## config.mk

```make
export PLATFORM = asap7
export DESIGN_NAME = pipe_skid_reg
export DESIGN_NICKNAME = d
export VERILOG_FILES = /design/src/rtl/pipe_pkg.sv /design/src/rtl/pipe_slot.sv /design/src/rtl/pipe_skid_reg.sv
export SDC_FILE = /design/constraint.sdc
export NUM_CORES = 1
export LEC_CHECK = 0
export BUFFER_PORTS_ARGS = -buffer_cell BUFx3_ASAP7_75t_R
export CAP_MARGIN = 20
export CORE_MARGIN = 1
export CORE_UTILIZATION = 55
export CORNER = BC
export CTS_BUF_LIST = BUFx2_ASAP7_75t_R BUFx4_ASAP7_75t_R BUFx8_ASAP7_75t_R
export DETAILED_ROUTE_END_ITERATION = 8
export PLACE_DENSITY = 0.88
export SLEW_MARGIN = 5
export SYNTH_ARGS = -nofsm -noshare
export SYNTH_HDL_FRONTEND = slang
export SYNTH_SLANG_ARGS = --single-unit
```

## constraint.sdc

```tcl
# times in ps, capacitances in fF
create_clock -name clk -period 270 [get_ports clk]
set_input_delay 13.5 -clock clk [delete_from_list [all_inputs] [get_ports clk]]
set_output_delay 13.5 -clock clk [all_outputs]
set_load 5 [all_outputs]
```

## src/rtl/pipe_pkg.sv

```systemverilog
// rtl/pipe_pkg.sv - shared widths and payload layout for the pipeline skid register
package pipe_pkg;

    localparam int RD_W_DEF   = 5;
    localparam int DATA_W_DEF = 32;

    // Field order matches the flat {we, rd, data} vector held in each slot.
    typedef struct packed {
        logic                  we;
        logic [RD_W_DEF-1:0]   rd;
        logic [DATA_W_DEF-1:0] data;
    } pipe_payload_t;

endpackage

```

## src/rtl/pipe_slot.sv

```systemverilog
// rtl/pipe_slot.sv - one valid bit plus payload register with load, drop and clear
module pipe_slot #(
    parameter int           W       = 1,
    parameter logic [W-1:0] RST_VAL = '0
) (
    input  logic         clk,
    input  logic         rst,
    input  logic         clr,
    input  logic         load,
    input  logic         drop,
    input  logic [W-1:0] load_val,
    output logic         valid,
    output logic [W-1:0] pay
);

    logic         valid_q, valid_d;
    logic [W-1:0] pay_q, pay_d;

    // clear beats load beats drop; drop keeps the stale payload to avoid a mux
    always_comb begin
        valid_d = valid_q;
        pay_d   = pay_q;
        if (clr) begin
            valid_d = 1'b0;
            pay_d   = RST_VAL;
        end else if (load) begin
            valid_d = 1'b1;
            pay_d   = load_val;
        end else if (drop) begin
            valid_d = 1'b0;
        end
    end

    always_ff @(posedge clk) begin
        if (rst) begin
            valid_q <= 1'b0;
            pay_q   <= RST_VAL;
        end else begin
            valid_q <= valid_d;
            pay_q   <= pay_d;
        end
    end

    assign valid = valid_q;
    assign pay   = pay_q;

endmodule

```

## src/rtl/pipe_skid_reg.sv

```systemverilog
// rtl/pipe_skid_reg.sv - pipeline stage register; PIPE_SKID_EN adds a skid entry for a registered in_ready
module pipe_skid_reg
    import pipe_pkg::*;
#(
    parameter int                DATA_W   = DATA_W_DEF,
    parameter int                RD_W     = RD_W_DEF,
    parameter logic [DATA_W-1:0] RST_DATA = '0
) (
    input  logic              clk,
    input  logic              rst,
    input  logic              flush,
    input  logic              in_valid,
    output logic              in_ready,
    input  logic              in_we,
    input  logic [RD_W-1:0]   in_rd,
    input  logic [DATA_W-1:0] in_data,
    output logic              out_valid,
    input  logic              out_ready,
    output logic              out_we,
    output logic [RD_W-1:0]   out_rd,
    output logic [DATA_W-1:0] out_data,
    output logic [1:0]        occupancy
);

    localparam int                PAY_W   = 1 + RD_W + DATA_W;
    localparam logic [PAY_W-1:0] PAY_RST = {1'b0, {RD_W{1'b0}}, RST_DATA};

    logic [PAY_W-1:0] in_pay;
    logic             head_valid;
    logic [PAY_W-1:0] head_pay;
    logic [PAY_W-1:0] head_load_val;
    logic             head_load, head_drop;
    logic             accept, retire;

    assign in_pay = {in_we, in_rd, in_data};
    assign accept = in_valid && in_ready && !flush;
    assign retire = head_valid && out_ready;

`ifdef PIPE_SKID_EN
    logic             skid_valid;
    logic [PAY_W-1:0] skid_pay;
    logic             skid_load, skid_drop;

    // skid only fills while the head stalls, so it is always the younger entry
    always_comb begin
        head_load     = 1'b0;
        head_drop     = 1'b0;
        head_load_val = in_pay;
        skid_load     = 1'b0;
        skid_drop     = 1'b0;
        if (skid_valid) begin
            head_load_val = skid_pay;
            head_load     = retire;
            skid_drop     = retire;
        end else begin
            head_load = accept && (!head_valid || retire);
            head_drop = retire && !accept;
            skid_load = accept && head_valid && !retire;
        end
    end

    pipe_slot #(
        .W       (PAY_W),
        .RST_VAL (PAY_RST)
    ) u_skid (
        .clk      (clk),
        .rst      (rst),
        .clr      (flush),
        .load     (skid_load),
        .drop     (skid_drop),
        .load_val (in_pay),
        .valid    (skid_valid),
        .pay      (skid_pay)
    );

    assign in_ready  = !skid_valid;
    assign occupancy = {1'b0, head_valid} + {1'b0, skid_valid};
`else
    always_comb begin
        head_load     = accept;
        head_drop     = retire && !accept;
        head_load_val = in_pay;
    end

    assign in_ready  = !head_valid || out_ready;
    assign occupancy = {1'b0, head_valid};
`endif

    pipe_slot #(
        .W       (PAY_W),
        .RST_VAL (PAY_RST)
    ) u_head (
        .clk      (clk),
        .rst      (rst),
        .clr      (flush),
        .load     (head_load),
        .drop     (head_drop),
        .load_val (head_load_val),
        .valid    (head_valid),
        .pay      (head_pay)
    );

    // writes to x0 never reach the register file
    assign out_valid = head_valid;
    assign out_data  = head_pay[DATA_W-1:0];
    assign out_rd    = head_pay[DATA_W +: RD_W];
    assign out_we    = head_pay[PAY_W-1] && head_valid && (out_rd != '0);

endmodule

```

==> impl_metrics.yaml, run 1 <==
run_status:
  status: "complete, no violations"
yosys:
  synth.distinct_cells: 17
  yosys_register_bits: 39
  synth_warnings: 1
  syn_nets: 268
  synthesis.area_sq_um: 28.0
  syn_inst: 225
  seq_area_frac_synth_pct: 40.6
  synth_area_per_cell_sq_um: 0.124
timing:
  rsz0062_at_grt: "no"
  setup_viol: 0
  max_slew_margin_pct: 68.2
  fin_crit_ps: 215
  period_share_pct: 79.6
  tightest_slew_ps: 102
  fmax_mhz: 4650
  slew_viol_final: 0
  worst_clock_skew_ps: 3.17
  finalHoldViolCount: 0
  finalSetupTns_ps: 0
finish:
  fin_nets: 305
  area_growth_pct: 15.8
  insertedDiodeCount: 0
  drive_gt1_share_pct: 52.3
  fin_area_sq_um: 32.4
detailed_routing:
  ant_nets: 0
  drt_iter0_drc: 48
  wirelength_microns: 558
  via_count: 2061
  viasPerCell: 6.56
  post_drt_wl_per_cell_microns: 1.78
  drc: 0
  dr.pass1.iters: 3
clock_network:
  cts_buffers: 5
  htreeDepth: 2
  cts_buffer_depth: 2
  clock_latency_ps: 38
  ctsResizeCount: 0
  cts_tree: "done"
  clkSinkCount: 39
  cts_root_buf: "BUFx2"
  clk_pin_slew_ps: 26
power_and_ir_drop:
  p_leak_nw: 21.6
  powerDensity_nw_per_um2: 13200
  p_clk_share_pct: 26.4
  switchingPower_mw: 0.116
  p_seq_share_pct: 53.6
  p_comb_share_pct: 20.0
  vdd_drop_max_v: 0.00382
  p_int_mw: 0.311
  p_sw_share_pct: 27.1
critical_path:
  crit_buf_inv: 3
  crit_start: "u_head.valid"
  crit_family: "buffers and inverters"
  timing.rr.start: "u_head.valid"
  cpPeakStageDelay_ps: 50
  setup.worst_path.end_class: "output port"
  setup.worst_path.start_class: "flip-flop"
  cp_max_fo: 29
  worstPathRequired_ps: 257
  cpMostUsedCell: "BUFx3"
  critPathKind: "flip-flop to output port"
  crit_chain: "NOR2x2 -> BUFx3 -> INVx1 -> BUFx3"
  cp.arrival_ps: 201
  crit_slowest_cell: "DFFHQNx1"
place:
  io_buffers: 83
  dp_hpwl_microns: 376
  place_congestion: 0.501
  dpl-instance-area_sq_um: 31.5
floorplanning:
  dieArea_sq_um: 83.4
  start_util_pct: 56.3
  core_sq_um: 49.7
  floorplan.die.height_microns: 9.13
  die_w_microns: 9.13
  io_pins: 85
  rows: 26
global_routing:
  grt_pass1_wl_microns: 883
  grt_pass1_vias: 2000
  overflow: 0
  grt_start_max_net_pins: 42
  track_usage_pct: 8.12
run:
  cap_violations: 0
worst_hold_path:
  holdCritStartpoint: "in_data[23]"
  hp-class: "primary input to flip-flop"
## flip-flops by register name (all words and copies together) (netlist names)
register and count:
u_head.valid 1, u_head.pay 38
## repair_timing
action | CTS | global route
setup buffers | 0 | 0
endpoints found under the hold margin | 2 | 1
hold buffers | 3 | 1
## layer usage
layer | wire, microns | track usage, %
M2 | 213 | 17.5
M3 | 249 | 14.7
M4 | 60 | 3.88
M5 | 35 | 3.95
M6 | 0 | 0
M7 | 0 | 0
## worst paths after layout
path	to	slack, ps	depth (start not counted)
min	u_head.pay[23]	6	5
max reg2reg	u_head.pay[23]	67	4
min reg2reg	u_head.pay[25]	52	2
max	in_ready	55	4
## cell usage in the layout, fill, tap and decap left out
cell type  Yosys  routed
OA21x2         1       1
BUFx3          0      85
TIELOx1        1       1
OA211x2       37      37
NOR2x1         1       1
OR4x1         37      37
BUFx2         47       9
INVx2          0       1
NOR3x2         1       1
INVx1         42      42
NOR2x2         1       1
AND5x1         1       1
INVx3          1       1
OR5x1          1       1
DFFHQNx1      39      39
OR3x1          2       2
OAI21x1        1       1
BUFx8          0       1
## final cells by class
cell class	instances	area, sq um
Tie cell	1	0.0437
Timing Repair Buffer	89	7.73
Clock inverter	1	0.0583
Tap cell	52	1.52
Inverter	43	1.91
Clock buffer	6	0.539
Sequential cell	39	11.4
Multi-Input combinational cell	83	9.24
Fill cell	275	17.2
## worst min-delay path: stages
cell and delay, ps:
BUFx3 10, INVx1 4, OR5x1 13, OAI21x1 5, BUFx2 12
## Yosys cell counts
library cell,number,share of area (%)
BUFx2,47,12
INVx1,42,6.6
DFFHQNx1,39,41
OA211x2,37,15
OR4x1,37,13
BUFx6f,10,5.2
BUFx12f,2,1.9
OR3x1,2,0.63
AND5x1,1,0.42
INVx3,1,0.26
NOR2x1,1,0.31
NOR2x2,1,0.52
NOR3x2,1,1.0
OA21x2,1,0.36
OAI21x1,1,0.42
OR5x1,1,0.42
TIELOx1,1,0.16
## per-stage QoR
step / std cells / worst slack [ps] / hold slack [ps] / util (%) / total power [mW]
after floorplan: 225 / 125 / 19.1 / - / 0.304
after global placement: 303 / 67.4 / 33.0 / 63.5 / 0.320
after detailed placement: 303 / 66.2 / 32.9 / 63.5 / 0.321
after CTS: 313 / 61.5 / 1.00 / 65.1 / 0.428
after global routing: 314 / 47.6 / 4.02 / 65.3 / 0.437
final: 314 / 55.1 / 5.91 / 65.3 / 0.426
## kinds of logic (layout without fill, tap and decap cells)
kind of cell | Yosys count | after routing | synth area share, %
buffers and inverters | 102 | 139 | 26.2
and+or+nand+nor | 44 | 44 | 16.8
AOI/OAI and AO/OA | 39 | 39 | 16.2
DFF | 39 | 39 | 40.6
other | 1 | 1 | 0.156
## power by group through the flow
stage	combinational, mW	sequential (mW)	clock (mW)
2_1_floorplan	0.0672	0.237	0
3_3_place_gp	0.0832	0.237	0
3_5_place_dp	0.0838	0.237	0
4_1_cts	0.0848	0.229	0.114
5_1_grt	0.0882	0.229	0.120
6_report	0.0851	0.229	0.113
(Power assumes the default switching activity.)
==> inputs of run 2 (changes only) <==
CORE_UTILIZATION = 51   (was 55)
PLACE_DENSITY = 0.83   (was 0.88)
clock period = 220 ps   (was 270 ps; I/O delays follow)
==> impl_metrics.yaml, run 2 (same netlist as run 1, synthesis figures left out) <==
global_routing:
  track_usage_pct: 7.57
  grt_pass1_vias: 1961
  grt_start_max_net_pins: 40
  overflow: 0
  grt_pass1_wl_microns: 860
timing:
  setup_viol: 0
  period_share_pct: 90.5
  finalSetupTns_ps: 0
  worst_clock_skew_ps: 2.99
  fmax_mhz: 5030
  rsz0062_at_grt: "no"
  whs_ps: 3.51
  tightest_slew_ps: 109
  max_slew_margin_pct: 65.9
  fin_crit_ps: 199
  slew_viol_final: 0
  finalHoldViolCount: 0
detailed_routing:
  wl_m2_microns: 199
  drt_iter0_drc: 50
  wl_m4_microns: 63
  via_count: 2007
  drc: 0
  wl_m3_microns: 241
  wirelength_microns: 538
  post_drt_wl_per_cell_microns: 1.69
  dr.pass1.iters: 3
  ant_nets: 0
  viasPerCell: 6.31
clock_network:
  cts_tree: "done"
  clkSinkCount: 39
  clk_pin_slew_ps: 25
  cts_buffer_depth: 2
  cts_buffers: 5
  cts_root_buf: "BUFx2"
  ctsResizeCount: 0
  htreeDepth: 2
  clock_latency_ps: 38
floorplanning:
  io_pins: 85
  core_sq_um: 53.5
  rows: 27
  die_w_microns: 9.41
  dieArea_sq_um: 88.5
  start_util_pct: 52.3
  floorplan.die.height_microns: 9.41
power_and_ir_drop:
  p_leak_nw: 21.8
  power_mw: 0.525
  vdd_drop_max_v: 0.00345
  powerDensity_nw_per_um2: 16100
place:
  io_buffers: 83
  place_congestion: 0.503
  dp_hpwl_microns: 375
  dpl-instance-area_sq_um: 31.7
finish:
  drive_gt1_share_pct: 52.7
  fin_nets: 307
  area_growth_pct: 16.8
  layout_commonest_cell: "BUFx3"
  insertedDiodeCount: 0
  fin_area_sq_um: 32.7
  fin_util_pct: 61.1
  most-common-layout-cells: "85 x BUFx3, 42 x INVx1, 39 x DFFHQNx1"
  largest_reg_flops: 38
critical_path:
  cp.arrival_ps: 188
  setup.worst_path.end_class: "output port"
  setup.worst_path.start_class: "flip-flop"
  cp_max_fo: 23
  worstPathRequired_ps: 209
  critPathKind: "flip-flop to output port"
run_status:
  status: "complete, no violations"
run:
  cap_violations: 0
worst_hold_path:
  hp-class: "primary input to flip-flop"
run 2: per-stage QoR:
step           setup WS, ps  instances
2_1_floorplan          75.3        225
3_3_place_gp           35.9        306
3_5_place_dp           33.7        306
4_1_cts                28.8        318
5_1_grt                20.3        318
6_report               21.0        318
run 2: what timing repair did:
action | 4_1_cts | 5_1_grt
setup buffers | 0 | 0
hold buffers | 5 | 0
endpoints found under the hold margin | 2 | 0
run 2: path summary, 6_finish.rpt:
path                         end  slack, ps  cells after the start          start
hold reg to reg    u_head.pay[2]         53                      2  u_head.pay[2]
setup reg to reg  u_head.pay[23]         29                      4   u_head.valid
setup / recovery        in_ready         21                      4   u_head.valid
hold / removal    u_head.pay[23]          4                      5    in_data[23]
run 2: area by class of cell:
cell class	instances	area [sq um]
clock inverter	1	0.0583
tie	1	0.0437
inverter	43	1.91
timing repair buffer	91	7.95
sequential	39	11.4
tap	54	1.57
fill	309	20.8
clock buffer	6	0.539
multi-input combinational	83	9.24
run 2: report_power, final:
part | internal, mW | switching [mW]
clock | 0.0528 | 0.0863
combinational | 0.0521 | 0.0531
sequential | 0.277 | 0.00330
total | 0.382 | 0.143
run 2: metal layers:
metal	global-route usage (%)	part of all wire (%)	up-vias
M1	-	-	805
M2	15.9	37	1000
M3	13.9	45	155
M4	3.77	12	47
M5	3.60	6.3	0
M6	0	0	0
M7	0	0	-
run 2: worst max-delay path, cell delays in order, from the launching register on:
cell and delay, ps:
DFFHQNx1 50, NOR2x2 33, BUFx6f 26, INVx1 11, BUFx3 18
==> inputs of run 3 (changes only) <==
CORE_UTILIZATION = 30   (was 51)
PLACE_DENSITY = default   (was 0.83)
==> impl_metrics.yaml, run 3 (same netlist as run 1, synthesis figures left out) <==
finish:
  fin_area_sq_um: 33.4
  insertedDiodeCount: 0
  most-common-layout-cells: "85 x BUFx3, 42 x INVx1, 39 x DFFHQNx1"
  largest_reg_flops: 38
  fin_nets: 308
  layout_commonest_cell: "BUFx3"
  area_growth_pct: 19.4
  drive_gt1_share_pct: 53.0
  stdcell_count: 336
  fin_util_pct: 36.8
global_routing:
  grt_pass1_vias: 2130
  grt_start_max_net_pins: 41
  overflow: 0
  grt_pass1_wl_microns: 953
  track_usage_pct: 5.34
clock_network:
  cts_root_buf: "BUFx2"
  clkSinkCount: 39
  clock_latency_ps: 38
  cts_tree: "done"
  clk_pin_slew_ps: 26
  cts_buffer_depth: 2
  cts_setup_buffers: 0
  cts_buffers: 5
  htreeDepth: 2
  ctsHoldBuffers: 6
  ctsResizeCount: 0
worst_hold_path:
  hp-class: "primary input to flip-flop"
  hold_depth: 5
place:
  dp.cells: 322
  place_ws_ps: 46.8
  dpl-instance-area_sq_um: 32.2
  place_congestion: 0.500
  io_buffers: 83
  dp_hpwl_microns: 395
detailed_routing:
  wl_m4_microns: 57
  via_count: 1998
  drt_iter0_drc: 49
  wirelength_microns: 569
  dr.pass1.iters: 3
  ant_nets: 0
  post_drt_wl_per_cell_microns: 1.69
  highest_layer: "M5"
  wl_m2_microns: 236
  drc: 0
  wl_m3_microns: 236
  viasPerCell: 5.95
critical_path:
  reg2reg_depth: 5
  setup.worst_path.start_class: "flip-flop"
  reg2reg_setup_slack_ps: 50
  setup.worst_path.end_class: "output port"
  critPathKind: "flip-flop to output port"
  cp_max_fo: 40
  worstPathRequired_ps: 209
  cp.arrival_ps: 168
timing:
  rsz0062_at_grt: "no"
  max_slew_margin_pct: 67.9
  slew_viol_final: 0
  tightest_slew_ps: 103
  setup_viol: 0
  finalSetupTns_ps: 0
  fin_crit_ps: 179
  period_share_pct: 81.4
  worst_clock_skew_ps: 1.98
  setup_slack_ps: 41.0
  fmax_mhz: 5590
  whs_ps: 2.60
  finalHoldViolCount: 0
power_and_ir_drop:
  power_mw: 0.552
  vdd_drop_max_v: 0.00426
  p_leak_nw: 22.1
  powerDensity_nw_per_um2: 16500
run:
  cap_violations: 0
floorplanning:
  dieArea_sq_um: 136
  start_util_pct: 30.8
  die_w_microns: 11.7
  core_sq_um: 90.8
  io_pins: 85
  rows: 35
  floorplan.die.height_microns: 11.7
run_status:
  status: "complete, no violations"
run 3: cell types whose count changed in the layout (fill, tap and decap cells not counted), sizes merged:
cell  before  now
INV       44   43
BUF       97  100
run 3: area by class of cell:
cell class | instances | area, sq um
flip-flops and latches | 39 | 11.4
inverters | 43 | 1.91
tie cells | 1 | 0.0437
clock buffers | 8 | 0.787
repair buffers | 92 | 8.02
well taps | 70 | 2.04
multi-input cells | 83 | 9.24
fillers | 493 | 57.4
run 3: path summary, 6_finish.rpt:
path	start	to
setup / recovery	u_head.valid	in_ready
hold / removal	in_data[23]	u_head.pay[23]
setup reg to reg	u_head.valid	u_head.pay[23]
hold reg to reg	u_head.pay[11]	u_head.pay[11]
run 3: power breakdown:
part	switching, mW	internal, mW	leakage (nW)	total, mW
clock	0.0879	0.0773	0.565	0.165
sequential	0.00327	0.277	6.39	0.281
combinational	0.0534	0.0523	15.1	0.106
run 3: critical path: stages, from the launching register on:
cell      delay [ps]
DFFHQNx1          50
NOR2x2            17
BUFx6f            26
INVx1             12
BUFx3             18
run 3: routing by layer:
metal / up-vias / GRT usage, %
M1: 808 / -
M2: 1021 / 11.2
M3: 123 / 10.0
M4: 46 / 2.63
M5: 0 / 2.39
M6: 0 / 0
M7: - / 0
